===== src/rtl/pixel_seq_ctrl.sv =====
// pixel_seq_ctrl: pixel reset/integrate/readout sequencer with event counting.
// Optional PIXSEQ_WDT_EN adds a watchdog on the PRST and MSET waits that sets a sticky ERR.
module pixel_seq_ctrl (
  input  logic        clk_i,
  input  logic        rst_i,
  input  logic        start_i,
  input  logic        abort_i,
  input  logic        trg_mode_i,
  input  logic        trg_det_i,
  input  logic [15:0] integ_len_i,
  input  logic [7:0]  read_len_i,
  input  logic [7:0]  evt_num_i,
  input  logic        pix_reset_busy_i,
  input  logic        pix_end_i,
  input  logic        mem_set_done_i,
  input  logic        last_mem_i,
  output logic        pix_reset_o,
  output logic        pix_store_o,
  output logic        store_reset_o,
  output logic        mem_set_en_o,
  output logic        mem_set_clr_o,
  output logic        read_valid_o,
  output logic        evt_num_end_o,
  output logic        busy_o,
  output logic        err_o,
  output logic [7:0]  evt_cnt_o,
  output logic [2:0]  state_o
);
  typedef enum logic [2:0] {
    IDLE = 3'd0, PRST = 3'd1, INTEG = 3'd2, HOLD = 3'd3,
    MCLR = 3'd4, MSET = 3'd5, READ = 3'd6, EVT = 3'd7
  } state_e;
  state_e      state_q, state_d;
  logic [15:0] cnt_q, cnt_d, integ_q, integ_d;
  logic [7:0]  read_q, read_d, evt_num_q, evt_num_d, evt_cnt_q, evt_cnt_d;
  logic        trg_q, trg_d, evt_end_q, evt_end_d, busy_q, busy_d;
  logic        pix_reset_q, pix_reset_d, pix_store_q, pix_store_d, store_reset_q, store_reset_d;
  logic        mem_set_en_q, mem_set_en_d, mem_set_clr_q, mem_set_clr_d, read_valid_q, read_valid_d;
  logic        integ_last, read_last;
`ifdef PIXSEQ_WDT_EN
  logic        err_q, err_d, wdt_hit;
  assign wdt_hit = cnt_q[7:0] == 8'd254;
  assign err_o   = err_q;
`else
  assign err_o   = 1'b0;
`endif
  // Zero lengths fall out as one cycle because the compare is against count+1.
  assign integ_last = cnt_q + 16'd1 >= integ_q;
  assign read_last  = cnt_q + 16'd1 >= {8'd0, read_q};
  always_comb begin
    state_d   = state_q;
    trg_d     = trg_q;
    integ_d   = integ_q;
    read_d    = read_q;
    evt_num_d = evt_num_q;
    evt_cnt_d = evt_cnt_q;
    evt_end_d = evt_end_q;
`ifdef PIXSEQ_WDT_EN
    err_d     = err_q;
`endif
    if (abort_i) state_d = IDLE;
    else case (state_q)
      IDLE: if (start_i) begin
        state_d   = PRST;
        trg_d     = trg_mode_i;
        integ_d   = integ_len_i;
        read_d    = read_len_i;
        evt_num_d = evt_num_i;
        evt_cnt_d = '0;
        evt_end_d = 1'b0;
`ifdef PIXSEQ_WDT_EN
        err_d     = 1'b0;
`endif
      end
      PRST: if (pix_end_i) state_d = INTEG;
`ifdef PIXSEQ_WDT_EN
        else if (wdt_hit) begin
          state_d = IDLE;
          err_d   = 1'b1;
        end
`endif
      INTEG: if (trg_q ? trg_det_i : integ_last) state_d = HOLD;
      HOLD: state_d = MCLR;
      MCLR: state_d = MSET;
      // Holding MSET for at least two cycles keeps MEM_SET_EN pulses two low cycles apart.
      MSET: if (mem_set_done_i && !mem_set_en_q) state_d = READ;
`ifdef PIXSEQ_WDT_EN
        else if (wdt_hit) begin
          state_d = IDLE;
          err_d   = 1'b1;
        end
`endif
      READ: if (read_last) begin
        state_d   = last_mem_i ? EVT : MSET;
        evt_cnt_d = !last_mem_i ? evt_cnt_q : (evt_cnt_q == 8'hFF) ? evt_cnt_q : evt_cnt_q + 8'd1;
      end
      EVT: if (evt_num_q != 8'd0 && evt_cnt_q == evt_num_q) begin
        state_d   = IDLE;
        evt_end_d = 1'b1;
      end else state_d = PRST;
      default: state_d = IDLE;
    endcase
    cnt_d         = (state_d != state_q) ? 16'd0 : cnt_q + 16'd1;
    pix_store_d   = state_d == PRST || state_d == INTEG;
    pix_reset_d   = state_d == PRST && !trg_d && (state_q != PRST || (pix_reset_q && !pix_reset_busy_i));
    store_reset_d = state_d == EVT;
    mem_set_en_d  = state_d == MSET && state_q != MSET;
    mem_set_clr_d = state_d == MCLR;
    read_valid_d  = state_d == READ;
    busy_d        = state_d != IDLE;
  end
  always_ff @(posedge clk_i) begin
    if (rst_i) begin
      state_q       <= IDLE;
      cnt_q         <= '0;
      trg_q         <= 1'b0;
      integ_q       <= '0;
      read_q        <= '0;
      evt_num_q     <= '0;
      evt_cnt_q     <= '0;
      evt_end_q     <= 1'b0;
      busy_q        <= 1'b0;
      pix_reset_q   <= 1'b0;
      pix_store_q   <= 1'b0;
      store_reset_q <= 1'b0;
      mem_set_en_q  <= 1'b0;
      mem_set_clr_q <= 1'b0;
      read_valid_q  <= 1'b0;
`ifdef PIXSEQ_WDT_EN
      err_q         <= 1'b0;
`endif
    end else begin
      state_q       <= state_d;
      cnt_q         <= cnt_d;
      trg_q         <= trg_d;
      integ_q       <= integ_d;
      read_q        <= read_d;
      evt_num_q     <= evt_num_d;
      evt_cnt_q     <= evt_cnt_d;
      evt_end_q     <= evt_end_d;
      busy_q        <= busy_d;
      pix_reset_q   <= pix_reset_d;
      pix_store_q   <= pix_store_d;
      store_reset_q <= store_reset_d;
      mem_set_en_q  <= mem_set_en_d;
      mem_set_clr_q <= mem_set_clr_d;
      read_valid_q  <= read_valid_d;
`ifdef PIXSEQ_WDT_EN
      err_q         <= err_d;
`endif
    end
  end
  assign pix_reset_o   = pix_reset_q;
  assign pix_store_o   = pix_store_q;
  assign store_reset_o = store_reset_q;
  assign mem_set_en_o  = mem_set_en_q;
  assign mem_set_clr_o = mem_set_clr_q;
  assign read_valid_o  = read_valid_q;
  assign evt_num_end_o = evt_end_q;
  assign busy_o        = busy_q;
  assign evt_cnt_o     = evt_cnt_q;
  assign state_o       = state_q;
endmodule


===== config.mk =====
export PLATFORM = asap7
export DESIGN_NAME = pixel_seq_ctrl
export DESIGN_NICKNAME = d
export VERILOG_FILES = /design/src/rtl/pixel_seq_ctrl.sv
export SDC_FILE = /design/constraint.sdc
export NUM_CORES = 1
export LEC_CHECK = 0
export ABC_AREA = 1
export ABC_CLOCK_PERIOD_IN_PS = 990
export BUFFER_PORTS_ARGS = -buffer_cell BUFx2_ASAP7_75t_R
export CAP_MARGIN = 20
export CORE_ASPECT_RATIO = 1.1
export CORE_MARGIN = 1.5
export CORE_UTILIZATION = 44
export CORNER = BC
export CTS_BUF_LIST = BUFx8_ASAP7_75t_R
export DETAILED_ROUTE_END_ITERATION = 7
export GPL_TIMING_DRIVEN = 0
export SLEW_MARGIN = 40
export SYNTH_ARGS = -nofsm -noshare
export SYNTH_HDL_FRONTEND = slang
export SYNTH_SLANG_ARGS = --single-unit

===== constraint.sdc =====
# times in ps, capacitances in fF
create_clock -name clk_i -period 990 [get_ports clk_i]
set_input_delay 99 -clock clk_i [delete_from_list [all_inputs] [get_ports clk_i]]
set_output_delay 99 -clock clk_i [all_outputs]
set_load 2 [all_outputs]

==> impl_summary.txt, run 1 <==
----------------------------------------------------
[Outcome]
  Outcome ... finished, final reports clean

[Floorplanning]
  Starting density of the core ... 0.449
  Die width ... around 15 microns
  Vert. Die Dim ... 15.9 microns
  Top-level port count ... slightly above 60
  Std cell rows ... 47
  Area of the die ... 234 sq um
  Core ar. ... 148 sq um

[Timing]
  Final setup skew ... between 3 and 4 ps
  Unrepaired setup endpoints after global routing ... no
  Final setup violation count ... 0
  Actual transition at the worst max-transition pin ... 49.2 ps
  Max frequency ... 2610 MHz
  Final worst path period share ... 0.387
  Final hold violations ... 0
  Shortest period the worst path allows ... 383 ps
  Post-Route Hold Slack ... between 40 and 50 ps
  Max_slew headroom ... 0.846
  Number of pins exceeding their max-slew limit in the final report ... 0
  Final total negative setup slack ... 0 ps

[Route]
  Number of detailed-routing iterations run before antenna repair ... 3
  Via count of the routed design ... 4528
  First-iteration detailed-routing DRC count ... 54
  DRT Wirelength ... 1.35 mm
  Via-to-Cell Ratio ... 6.35
  Antenna-violating nets left ... 0
  Total routed wire length on the M2 layer ... 582 microns
  Total DRC errors in the routed layout ... 0
  DR WL M4 ... 76 microns
  Wire length per cell ... about 1.9 microns
  M3 wire length ... 643 microns

[Layout]
  Post-layout net count ... 656
  Antenna diode count ... 0
  Share of final-layout standard cells stronger than drive strength 1 ... 0.349
  Post-route cell area ... approximately 76 sq um
  Post-layout instance count excluding filler cells ... between 700 and 800
  Growth of design area from synthesis to finish ... 13.9%

[Global routing]
  Total global-route track usage ... 0.0744
  Global-route wire length before repair ... 2.18 mm
  Remaining Overflow, GRT ... 0
  Vias in the first global route ... 4391
  Largest net degree at the start of global routing ... 14

[Setup path]
  Data required, critical path ... 1021 ps
  Crit path launch type ... register
  Worst Path Arrival ... approximately 410 ps
  Reg2reg end ... cnt_q[12]$_SDFF_PP0_
  Worst Setup Path Type ... reg -> reg
  Max Fanout on Critical Path ... 10
  Register-to-Register Setup Slack ... 607 ps
  Logic depth of the worst register-to-register path ... 16
  Setup crit end kind ... register
  Startpoint of the worst register-to-register path ... cnt_q[2]$_SDFF_PP0_

[Clock network]
  CTS root buf ... BUFx8_ASAP7_75t_R
  Clock-pin slew of the registers on the worst-case setup and hold paths ... between 10 and 15 ps
  Cts-stage hold buffer count ... 0
  Clock buffers created by TritonCTS ... 9
  Buffers inserted during post-CTS setup optimization ... 0
  Post-cts resize count ... 0
  Total number of clock tree sinks ... 68
  Max Buffers Root-to-Sink ... 2
  Insertion delay to the later sink of the worst-skew pair ... around 43 ps
  CTS tree ... built
  H-tree levels ... 3

[Yosys]
  Count of different cell masters after synthesis ... 32
  Yosys warnings ... 1
  Sequential fraction of the synthesis area ... 0.298
  Syn Inst Count ... 544
  Number of nets in the synthesized netlist ... between 500 and 600
  #FFs+latches synth ... 68
  Synthesized area per cell ... ~0.12 sq um
  Cell Area, Synth ... 66.5 sq um

[Hold path]
  Number of cells on the worst hold path ... 1
  Startpoint of the tightest hold check path ... evt_cnt_o[7]$_SDFFE_PP0P_
  Hold Crit Endpoint ... evt_cnt_o[7]$_SDFFE_PP0P_
  Worst hold-check path type ... reg -> reg

[Job]
  Maximum capacitance violations ... 0

[Pwr]
  Overall power ... roughly 260 uW
  Total power divided by cell area ... 3460 nW/um^2
  Peak supply drop ... ~1100 uV
  Leakage power ... 47.7 nW

[Placement]
  Inst Count DP ... between 600 and 700
  Dpl cell area ... 73.5 sq um
  RePlAce Congestion ... 0.539
  Detailed placement HPWL ... 1.08 mm
  # port buffers ... 59

----------------------------------------------------
layout make-up:
| cell class | count | area [sq um] |
|---|---|---|
| clock buffer | 9 | 1.57 |
| clock inverter | 7 | 0.627 |
| inverter | 91 | 4.02 |
| multi-input combinational | 365 | 40.6 |
| buffer | 19 | 1.91 |
| timing repair buffer | 59 | 4.30 |
| tap | 94 | 2.74 |
| sequential | 68 | 19.8 |
| fill | 799 | 72.3 |
| tie | 1 | 0.0437 |
how the worst max path moves through the flow:
stage          slack, ps              endpoint           startpoint  depth (start not counted)
2_1_floorplan        646   cnt_q[6]$_SDFF_PP0_  cnt_q[2]$_SDFF_PP0_                         17
3_3_place_gp         613  cnt_q[13]$_SDFF_PP0_  cnt_q[2]$_SDFF_PP0_                         17
3_5_place_dp         609  cnt_q[12]$_SDFF_PP0_  cnt_q[2]$_SDFF_PP0_                         17
4_1_cts              609  cnt_q[12]$_SDFF_PP0_  cnt_q[2]$_SDFF_PP0_                         17
5_1_grt              591  cnt_q[13]$_SDFF_PP0_  cnt_q[2]$_SDFF_PP0_                         16
6_report             607  cnt_q[12]$_SDFF_PP0_  cnt_q[2]$_SDFF_PP0_                         16
cells by family (layout without fill, tap and decap cells):
group,count (synthesis),in the layout,synth area share
AOI/OAI and AO/OA,134,134,0.220
buffers and inverters,110,185,0.0893
and+or+nand+nor,202,202,0.323
DFF,68,68,0.298
adders and majority gates,4,4,0.00790
other,1,1,0.000658
xor gates and xnor gates,25,25,0.0608
registers in the layout, summed over array words and instances (netlist names), 3 cells and up:
name       flops
cnt_q         16
evt_cnt_o      8
evt_num_q      8
integ_q       16
read_q         8
state_o        3
where the power goes:
part | leakage, nW | switching, mW | internal [mW]
sequential | 11.1 | 0.00478 | 0.110
combinational | 34.8 | 0.0289 | 0.0260
clock | 1.84 | 0.0464 | 0.0457
total | 47.7 | 0.0801 | 0.182
per-layer routing:
layer,global-route usage,up-vias,share of wire
M7,0,-,0
M6,0,0,0
M3,0.146,168,0.48
M4,0.0248,47,0.056
M2,0.167,2429,0.43
M1,-,1884,-
M5,0.0246,0,0.038
critical path, stage by stage (launching register included):
cell and delay (ps):
DFFHQNx1_ASAP7_75t_R 50, NOR2x1_ASAP7_75t_R 30, NAND2x2_ASAP7_75t_R 33, NOR2x2_ASAP7_75t_R 23
NAND2x2_ASAP7_75t_R 18, NOR2x2_ASAP7_75t_R 11, NOR2x1_ASAP7_75t_R 10, XOR2x2_ASAP7_75t_R 25
NOR2x1_ASAP7_75t_R 9, NAND2x1_ASAP7_75t_R 14, INVx1_ASAP7_75t_R 9, NAND2x1_ASAP7_75t_R 12
AOI21x1_ASAP7_75t_R 10, OAI21x1_ASAP7_75t_R 25, XOR2x2_ASAP7_75t_R 46, BUFx12f_ASAP7_75t_R 24
NOR3x1_ASAP7_75t_R 10
metrics by stage:
step	utilization	worst slack (ps)
4_1_cts	0.511	609
2_1_floorplan	-	646
3_3_place_gp	0.497	613
3_5_place_dp	0.497	609
5_1_grt	0.511	591
6_report	0.511	607
cells in the final DEF (no fill, tap or decap):
| cell | count |
|---|---|
| XNOR2x2_ASAP7_75t_R | 7 |
| AND3x1_ASAP7_75t_R | 21 |
| OA21x2_ASAP7_75t_R | 48 |
| BUFx8_ASAP7_75t_R | 9 |
| MAJx2_ASAP7_75t_R | 4 |
| INVx1_ASAP7_75t_R | 88 |
| INVx6_ASAP7_75t_R | 1 |
| NOR3x1_ASAP7_75t_R | 17 |
| AO32x1_ASAP7_75t_R | 1 |
| AOI21x1_ASAP7_75t_R | 25 |
| NOR2x2_ASAP7_75t_R | 4 |
| OAI22x1_ASAP7_75t_R | 1 |
| AND5x1_ASAP7_75t_R | 1 |
| INVx5_ASAP7_75t_R | 2 |
| TIELOx1_ASAP7_75t_R | 1 |
| NOR2x1_ASAP7_75t_R | 53 |
| OAI21x1_ASAP7_75t_R | 25 |
| INVx4_ASAP7_75t_R | 1 |
| NOR3x2_ASAP7_75t_R | 4 |
| XOR2x2_ASAP7_75t_R | 16 |
| BUFx6f_ASAP7_75t_R | 2 |
| XOR2x1_ASAP7_75t_R | 2 |
| AO21x1_ASAP7_75t_R | 17 |
| NAND2x2_ASAP7_75t_R | 7 |
| DFFHQNx1_ASAP7_75t_R | 68 |
| AOI211x1_ASAP7_75t_R | 2 |
| BUFx12f_ASAP7_75t_R | 2 |
| INVx3_ASAP7_75t_R | 3 |
| INVx2_ASAP7_75t_R | 3 |
| OA211x2_ASAP7_75t_R | 14 |
| NAND3x1_ASAP7_75t_R | 14 |
| AND4x1_ASAP7_75t_R | 4 |
| OR3x1_ASAP7_75t_R | 2 |
| AND2x2_ASAP7_75t_R | 15 |
| BUFx2_ASAP7_75t_R | 74 |
| NAND2x1_ASAP7_75t_R | 60 |
| AOI22x1_ASAP7_75t_R | 1 |
synthesized netlist by cell type, drive strengths merged:
library cell | number | area share
OA211 | 14 | 0.025
OAI22 | 1 | 0.0022
NAND2 | 67 | 0.094
XNOR2 | 7 | 0.017
INV | 91 | 0.061
TIELO | 1 | 0.00066
NOR3 | 21 | 0.059
NOR2 | 57 | 0.079
AND3 | 21 | 0.028
AOI22 | 1 | 0.0022
OR3 | 2 | 0.0026
AOI21 | 25 | 0.044
AOI211 | 2 | 0.0053
AO32 | 1 | 0.0018
MAJ | 4 | 0.0079
OA21 | 48 | 0.074
BUF | 19 | 0.029
NAND3 | 14 | 0.034
AO21 | 17 | 0.022
AND5 | 1 | 0.0018
OAI21 | 25 | 0.044
AND2 | 15 | 0.020
AND4 | 4 | 0.0061
XOR2 | 18 | 0.044
DFFHQN | 68 | 0.30
No activity file was read; power rests on OpenSTA's default activity.
==> run 2, diff against run 1 <==
--- a/config.mk
+++ b/config.mk
@@ -5,8 +5,8 @@
 export SDC_FILE = /design/constraint.sdc
 export NUM_CORES = 1
 export LEC_CHECK = 0
-export ABC_AREA = 1
-export ABC_CLOCK_PERIOD_IN_PS = 990
+export ABC_AREA = 0
+export ABC_CLOCK_PERIOD_IN_PS = 380
 export BUFFER_PORTS_ARGS = -buffer_cell BUFx2_ASAP7_75t_R
 export CAP_MARGIN = 20
 export CORE_ASPECT_RATIO = 1.1
@@ -16,6 +16,7 @@
 export CTS_BUF_LIST = BUFx8_ASAP7_75t_R
 export DETAILED_ROUTE_END_ITERATION = 7
 export GPL_TIMING_DRIVEN = 0
+export PLACE_DENSITY = 0.65
 export SLEW_MARGIN = 40
 export SYNTH_ARGS = -nofsm -noshare
 export SYNTH_HDL_FRONTEND = slang
==> constraint.sdc (replaced) <==
# times in ps, capacitances in fF
create_clock -name clk_i -period 380 [get_ports clk_i]
set_input_delay 38 -clock clk_i [delete_from_list [all_inputs] [get_ports clk_i]]
set_output_delay 38 -clock clk_i [all_outputs]
set_load 2 [all_outputs]
==> impl_summary.txt, run 2 <==
----------------------------------------------------
[Outcome]
  Outcome ... finished, final reports clean

[Placement]
  Detailed placement HPWL ... 1.04 mm (-3.6%)
  RePlAce Congestion ... 0.524 (-2.7%)
  # port buffers ... 58 (-1.7%)

[Clock network]
  Max Buffers Root-to-Sink ... 2 (unchanged)
  CTS tree ... built
  CTS root buf ... BUFx8_ASAP7_75t_R
  H-tree levels ... 3 (unchanged)
  Cts-stage hold buffer count ... 0 (unchanged)
  Insertion delay to the later sink of the worst-skew pair ... 41 ps (-2 ps)
  Clock-pin slew of the registers on the worst-case setup and hold paths ... 12 ps (-2 ps)
  Clock buffers created by TritonCTS ... 9 (unchanged)
  Total number of clock tree sinks ... 68 (unchanged)

[Layout]
  Area occupied by multi-input gates ... 36.9 sq um (-9.1%)
  Share of final-layout standard cells stronger than drive strength 1 ... 0.447 (+0.0984)
  Most frequent standard cell in the layout excluding fill and tap cells ... BUFx2_ASAP7_75t_R
  FILL cells ... 772 (-3.4%)
  Post-layout net count ... 607 (-7.5%)
  Antenna diode count ... 0 (unchanged)
  Area of all sequential standard cells ... 19.8 sq um (about the same)
  Largest registers ... cnt_q x16, integ_q x16
  Commonest cells after routing, fill and taps aside ... BUFx2_ASAP7_75t_R (80), DFFHQNx1_ASAP7_75t_R (67), INVx1_ASAP7_75t_R (55)
  Growth of design area from synthesis to finish ... 15.4%

[Job]
  Maximum capacitance violations ... 0 (unchanged)

[Yosys]
  Top cell type by total area after synthesis ... DFFHQNx1_ASAP7_75t_R
  Share of the synthesized area in the top cell type ... 0.318 (+0.0200)
  Synthesized area per cell ... 0.127 sq um (+4.1%)
  Cell Area, Synth ... 62.3 sq um (-6.3%)
  Post-synth top cells ... DFFHQNx1_ASAP7_75t_R (68), INVx1_ASAP7_75t_R (54), OA211x2_ASAP7_75t_R (39), NAND2x1_ASAP7_75t_R (38), OR4x1_ASAP7_75t_R (28)
  Count of different cell masters after synthesis ... 42 (+31%)
  Number of nets in the synthesized netlist ... 532 (-9.2%)
  #FFs+latches synth ... 68 (unchanged)
  Share of synthesized flip-flops with an asynchronous set or reset ... 0 (unchanged)
  Sequential fraction of the synthesis area ... 0.318 (+0.0200)
  Biggest area contributors in the synthesized netlist ... DFFHQNx1_ASAP7_75t_R (32%), OA211x2_ASAP7_75t_R (7.3%), NAND2x1_ASAP7_75t_R (5.3%)
  Top-count cell post-synth ... DFFHQNx1_ASAP7_75t_R
  Yosys warnings ... 1 (unchanged)
  Syn Inst Count ... 490 (-9.9%)
  Primary FF master, synth ... DFFHQNx1_ASAP7_75t_R

[Pwr]
  Switching power ... 171 uW (+110%)
  Switching Fraction ... 0.263 (-0.0426)
  Leakage power ... 48.7 nW (+2.1%)
  Portion of total power attributed to the clock network ... 0.353 (+0.002)
  Gate power share ... 0.189 (-0.021)
  Design internal power ... 479 uW (+160%)
  Peak supply drop ... 3260 uV (+190%)
  Total power divided by cell area ... 9050 nW/um^2 (+160%)
  Overall power ... 650 uW (+150%)
  Seq pwr share ... 0.458 (+0.019)

[Route]
  First-iteration detailed-routing DRC count ... 118 (+120%)
  Total DRC errors in the routed layout ... 0 (unchanged)
  Wire length per cell ... 2.06 microns (+8.6%)
  Antenna-violating nets left ... 0 (unchanged)
  Via-to-Cell Ratio ... 7.00 (+10%)
  Via count of the routed design ... 4617 (+2.0%)
  DRT Wirelength ... 1.36 mm (+0.52%)
  Number of detailed-routing iterations run before antenna repair ... 4 (+1)

[Setup path]
  Worst Setup Path Type ... reg -> reg
  Max Fanout on Critical Path ... 10 (unchanged)
  Worst Path Arrival ... 401 ps (-13 ps)
  Setup crit end kind ... register
  Data required, critical path ... 412 ps (-610 ps)
  Crit path launch type ... register

[Floorplanning]
  Top-level port count ... 62 (unchanged)
  Vert. Die Dim ... 15.5 microns (-2.6%)
  Std cell rows ... 45 (-4.3%)
  Core ar. ... 137 sq um (-7.4%)
  Starting density of the core ... 0.454 (+0.00525)
  Die width ... 14.3 microns (-2.5%)
  Area of the die ... 222 sq um (-5.1%)

[Timing]
  Actual transition at the worst max-transition pin ... 63.2 ps (+14.0 ps)
  Max_slew headroom ... 0.803 (-0.0438)
  Final hold violations ... 0 (unchanged)
  Final total negative setup slack ... 0 ps (unchanged)
  Number of pins exceeding their max-slew limit in the final report ... 0 (unchanged)
  Max frequency ... 2710 MHz (+3.7%)
  Shortest period the worst path allows ... 369 ps (-13.7 ps)
  Final worst path period share ... 0.971 (+0.585)
  Unrepaired setup endpoints after global routing ... no
  Final setup skew ... 2.17 ps (-1.28 ps)
  Final setup violation count ... 0 (unchanged)

[Global routing]
  Remaining Overflow, GRT ... 0 (unchanged)
  Largest net degree at the start of global routing ... 12 (-2)
  Vias in the first global route ... 4436 (+1.0%)
  Global-route wire length before repair ... 2.18 mm (+0.32%)
  Total global-route track usage ... 0.0755 (+0.00112)

[Hold path]
  Worst hold-check path type ... in -> reg

----------------------------------------------------
-- run 2: metal layers --
metal | track usage | wire (microns)
M6 | 0 | 0
M4 | 0.0183 | 76
M3 | 0.151 | 673
M2 | 0.167 | 558
M5 | 0.0297 | 52
M7 | 0 | 0
-- run 2: power groups by stage --
stage	Sequential [mW]	Clock [mW]	Combinational, mW
6_report	0.298	0.230	0.123
5_1_grt	0.299	0.239	0.128
4_1_cts	0.298	0.233	0.121
3_5_place_dp	0.306	0	0.121
3_3_place_gp	0.306	0	0.120
2_1_floorplan	0.305	0	0.0996
-- run 2: worst paths after layout --
| kind | slack (ps) | start | cells after the start | end |
|---|---|---|---|---|
| min reg2reg | 50 | evt_num_end_o$_SDFFE_PP0P_ | 2 | evt_num_end_o$_SDFFE_PP0P_ |
| max reg2reg | 11 | cnt_q[1]$_SDFF_PP0_ | 14 | cnt_q[9]$_SDFF_PP0_ |
| max | 11 | cnt_q[1]$_SDFF_PP0_ | 14 | cnt_q[9]$_SDFF_PP0_ |
| min | 17 | read_len_i[3] | 2 | read_q[3]$_SDFFE_PP0P_ |
-- run 2: stage by stage --
step | setup slack [ps] | cells | instance area, sq um | utilization | hold slack, ps
6_report | 10.9 | 660 | 71.9 | 0.524 | 16.9
5_1_grt | 0.461 | 660 | 71.9 | 0.524 | 15.3
4_1_cts | 3.58 | 654 | 71.3 | 0.520 | 15.7
2_1_floorplan | 25.7 | 490 | 62.3 | - | 47.1
3_5_place_dp | 0.946 | 638 | 69.1 | 0.504 | 49.5
3_3_place_gp | 2.20 | 638 | 69.1 | 0.504 | 48.4
-- run 2: worst max-delay path, stage by stage (launching register included) --
cell and delay (ps):
DFFHQNx1_ASAP7_75t_R 38, BUFx6f_ASAP7_75t_R 15, OR5x1_ASAP7_75t_R 43, OR2x2_ASAP7_75t_R 24, BUFx6f_ASAP7_75t_R 15, OR3x1_ASAP7_75t_R 25, XOR2x2_ASAP7_75t_R 22, OR5x1_ASAP7_75t_R 33
OR5x1_ASAP7_75t_R 32, AO32x1_ASAP7_75t_R 25, BUFx6f_ASAP7_75t_R 16, OR3x1_ASAP7_75t_R 23, BUFx6f_ASAP7_75t_R 17, BUFx12f_ASAP7_75t_R 16, AOI21x1_ASAP7_75t_R 10
-- run 2: area by class of cell --
cell class	count	area share
multi-input combinational	334	0.514
buffer	33	0.0446
timing repair buffer	64	0.0661
inverter	54	0.0329
clock buffer	10	0.0243
clock inverter	6	0.00507
tie	1	0.000609
tap	90	0.0365
sequential	68	0.276
-- run 2: logic make-up (layout without fill, tap and decap cells) --
kind of cell,after synthesis,after routing,share of synthesized area
flip-flops,68,68,0.318
AND/OR/NAND/NOR,169,169,0.257
adder cells (fa/ha/maj),6,6,0.0126
other,1,1,0.000702
XOR/XNOR,29,29,0.0749
AO/OA/AOI/OAI,130,130,0.248
buffers and inverters,87,167,0.0880
-- run 2: repair_timing --
action / 4_1_cts / 5_1_grt
setup endpoints to repair: 0 / 10
endpoints found under the hold margin: 0 / 0
resized for setup: 0 / 4
setup buffers: 0 / 6
==> run 3, diff against run 2 <==
--- a/config.mk
+++ b/config.mk
@@ -11,12 +11,11 @@
 export CAP_MARGIN = 20
 export CORE_ASPECT_RATIO = 1.1
 export CORE_MARGIN = 1.5
-export CORE_UTILIZATION = 44
+export CORE_UTILIZATION = 40
 export CORNER = BC
 export CTS_BUF_LIST = BUFx8_ASAP7_75t_R
 export DETAILED_ROUTE_END_ITERATION = 7
 export GPL_TIMING_DRIVEN = 0
-export PLACE_DENSITY = 0.65
 export SLEW_MARGIN = 40
 export SYNTH_ARGS = -nofsm -noshare
 export SYNTH_HDL_FRONTEND = slang
==> impl_summary.txt, run 3 (synthesized netlist as in run 2, its figures left out) <==
----------------------------------------------------
[Outcome]
  Outcome ... finished, final reports clean

[Layout]
  Most frequent standard cell in the layout excluding fill and tap cells ... BUFx2_ASAP7_75t_R
  Post-route cell area ... 72.0 sq um (+0.18%)
  Largest registers ... cnt_q x16, integ_q x16
  Share of final-layout standard cells stronger than drive strength 1 ... 0.446 (-0.000971)
  Growth of design area from synthesis to finish ... 15.6%
  Final core utilization ... 0.468 (-0.0565)
  Post-layout instance count excluding filler cells ... 665 (+0.76%)
  Commonest cells after routing, fill and taps aside ... BUFx2_ASAP7_75t_R (80), DFFHQNx1_ASAP7_75t_R (67), INVx1_ASAP7_75t_R (55)
  Post-layout net count ... 606 (-0.16%)
  Antenna diode count ... 0 (unchanged)

[Route]
  Number of detailed-routing iterations run before antenna repair ... 4 (unchanged)
  Via-to-Cell Ratio ... 7.02 (+0.34%)
  M3 wire length ... 715 microns (+6.2%)
  DRT Wirelength ... 1.41 mm (+3.9%)
  Wire length per cell ... 2.12 microns (+3.1%)
  Via count of the routed design ... 4668 (+1.1%)
  DR WL M4 ... 80 microns (+5.3%)
  Total routed wire length on the M2 layer ... 566 microns (+1.4%)
  Total DRC errors in the routed layout ... 0 (unchanged)
  First-iteration detailed-routing DRC count ... 140 (+19%)
  Antenna-violating nets left ... 0 (unchanged)

[Setup path]
  Startpoint of the worst register-to-register path ... cnt_q[1]$_SDFF_PP0_
  Crit path top cell by count ... BUFx6f_ASAP7_75t_R
  Depth of the critical timing path with buffers and inverters included ... 13 (-1)
  Dominant delay contributor by cell family on the critical path ... simple AND/OR/NAND/NOR gates
  Register-to-Register Setup Slack ... 9 ps (-2 ps)
  Crit path launch type ... register
  Max Fanout on Critical Path ... 10 (unchanged)
  Setup crit end kind ... register
  CP max stage cell ... OR5x1_ASAP7_75t_R
  Crit path cell chain ... BUFx6f -> OR5x1 -> OR2x2 -> BUFx6f -> OR3x1 -> XOR2x2 -> OR5x1 -> OR5x1 -> AO32x1 -> BUFx6f -> OAI21x1 -> BUFx6f -> AOI21x1
  Data required, critical path ... 418 ps (+7 ps)
  Worst Setup Path Type ... reg -> reg
  Highest cell delay on the worst timing path ... 43 ps (about the same)
  Worst Path Arrival ... 410 ps (+9 ps)
  Logic depth of the worst register-to-register path ... 13 (-1)
  Reg2reg end ... cnt_q[10]$_SDFF_PP0_
  Buffer and inverter count on the worst path ... 4 (-1)

[Timing]
  Final setup skew ... 3.45 ps (+1.27 ps)
  Final setup violation count ... 0 (unchanged)
  Shortest period the worst path allows ... 371 ps (+2.07 ps)
  Max_slew headroom ... 0.789 (-0.0132)
  Final total negative setup slack ... 0 ps (unchanged)
  Final hold violations ... 0 (unchanged)
  Final worst path period share ... 0.977 (+0.00546)
  Actual transition at the worst max-transition pin ... 67.4 ps (+4.23 ps)
  Unrepaired setup endpoints after global routing ... no
  Max frequency ... 2690 MHz (-0.56%)
  Number of pins exceeding their max-slew limit in the final report ... 0 (unchanged)

[Job]
  Maximum capacitance violations ... 0 (unchanged)

[Clock network]
  Max Buffers Root-to-Sink ... 2 (unchanged)
  Total number of clock tree sinks ... 68 (unchanged)
  CTS root buf ... BUFx8_ASAP7_75t_R
  CTS tree ... built
  Clock buffers created by TritonCTS ... 9 (unchanged)
  Insertion delay to the later sink of the worst-skew pair ... 42 ps (about the same)
  H-tree levels ... 3 (unchanged)
  Clock-pin slew of the registers on the worst-case setup and hold paths ... 13 ps (+2 ps)
  Cts-stage hold buffer count ... 0 (unchanged)

[Global routing]
  Vias in the first global route ... 4384 (-1.2%)
  Remaining Overflow, GRT ... 0 (unchanged)
  Largest net degree at the start of global routing ... 13 (+1)
  Total global-route track usage ... 0.0718 (-0.00373)
  Global-route wire length before repair ... 2.23 mm (+2.1%)

[Hold path]
  Startpoint of the tightest hold check path ... evt_num_i[5]
  Hold Crit Endpoint ... evt_num_q[5]$_SDFFE_PP0P_
  Worst hold-check path type ... in -> reg
  Number of cells on the worst hold path ... 2 (unchanged)

[Floorplanning]
  Area of the die ... 240 sq um (+7.9%)
  Top-level port count ... 62 (unchanged)
  Vert. Die Dim ... 16.1 microns (+3.9%)
  Die width ... 14.9 microns (+3.9%)
  Core ar. ... 154 sq um (+12%)
  Std cell rows ... 48 (+6.7%)
  Starting density of the core ... 0.405 (-0.0497)

[Pwr]
  Peak supply drop ... 2320 uV (-29%)
  Total power divided by cell area ... 9040 nW/um^2 (about the same)
  Leakage power ... 48.6 nW (-0.18%)

[Placement]
  Inst Count DP ... 644 (+0.94%)
  RePlAce Congestion ... 0.526 (+0.42%)
  Detailed placement HPWL ... 1.07 mm (+3.0%)
  Dpl cell area ... 69.3 sq um (+0.25%)
  # port buffers ... 58 (unchanged)

----------------------------------------------------
run 3: worst max path at each step:
stage / end / start / slack, ps
after global placement: cnt_q[8]$_SDFF_PP0_ / cnt_q[2]$_SDFF_PP0_ / 1
after detailed placement: cnt_q[10]$_SDFF_PP0_ / cnt_q[2]$_SDFF_PP0_ / 1
after global routing: cnt_q[10]$_SDFF_PP0_ / cnt_q[1]$_SDFF_PP0_ / 2
after CTS: cnt_q[10]$_SDFF_PP0_ / cnt_q[2]$_SDFF_PP0_ / 2
after floorplan: cnt_q[10]$_SDFF_PP0_ / cnt_q[2]$_SDFF_PP0_ / 26
final: cnt_q[10]$_SDFF_PP0_ / cnt_q[1]$_SDFF_PP0_ / 9
run 3: worst reg2reg max path, delay by kind of cell (launching register included):
kind	cells	stage delay [ps]
AOI/OAI and AO/OA	3	70
and+or+nand+nor	5	161
DFF	1	38
buffers and inverters	4	76
xor gates and xnor gates	1	23
run 3: what timing repair did:
action / in CTS / in global routing
resized for setup: 0 / 4
setup buffers: 0 / 5
setup endpoints to repair: 0 / 10
run 3: report_power, final:
part	switching [mW]	internal (mW)	total [mW]	leakage (nW)
Clock	0.113	0.116	0.229	1.73
Sequential	0.0111	0.286	0.298	11.2
Combinational	0.0548	0.0695	0.124	35.7
run 3: metal layers:
metal  GRT usage  up-vias  share of wire
M7             0        -              0
M3         0.147      184           0.51
M6             0        0              0
M2         0.156     2553           0.40
M4        0.0203       52          0.057
M1             -     1879              -
M5        0.0240        0          0.036
run 3: layout make-up:
| type | count | area [sq um] |
|---|---|---|
| Clock inverter | 7 | 0.525 |
| Fill cell | 800 | 82.0 |
| Sequential cell | 68 | 19.8 |
| Multi-Input combinational cell | 334 | 36.9 |
| Timing Repair Buffer | 63 | 4.72 |
| Clock buffer | 9 | 1.57 |
| Inverter | 54 | 2.36 |
| Buffer | 33 | 3.21 |
| Tap cell | 96 | 2.80 |
| Tie cell | 1 | 0.0437 |
run 3: per-stage QoR:
step                      hold slack (ps)  power [mW]  worst slack [ps]
final                                15.1       0.651              8.79
after detailed placement             48.9       0.427             0.986
after CTS                            14.4       0.652              1.74
after global routing                 13.5       0.669              1.90
after floorplan                      47.1       0.404              25.7
after global placement               48.6       0.427              1.36
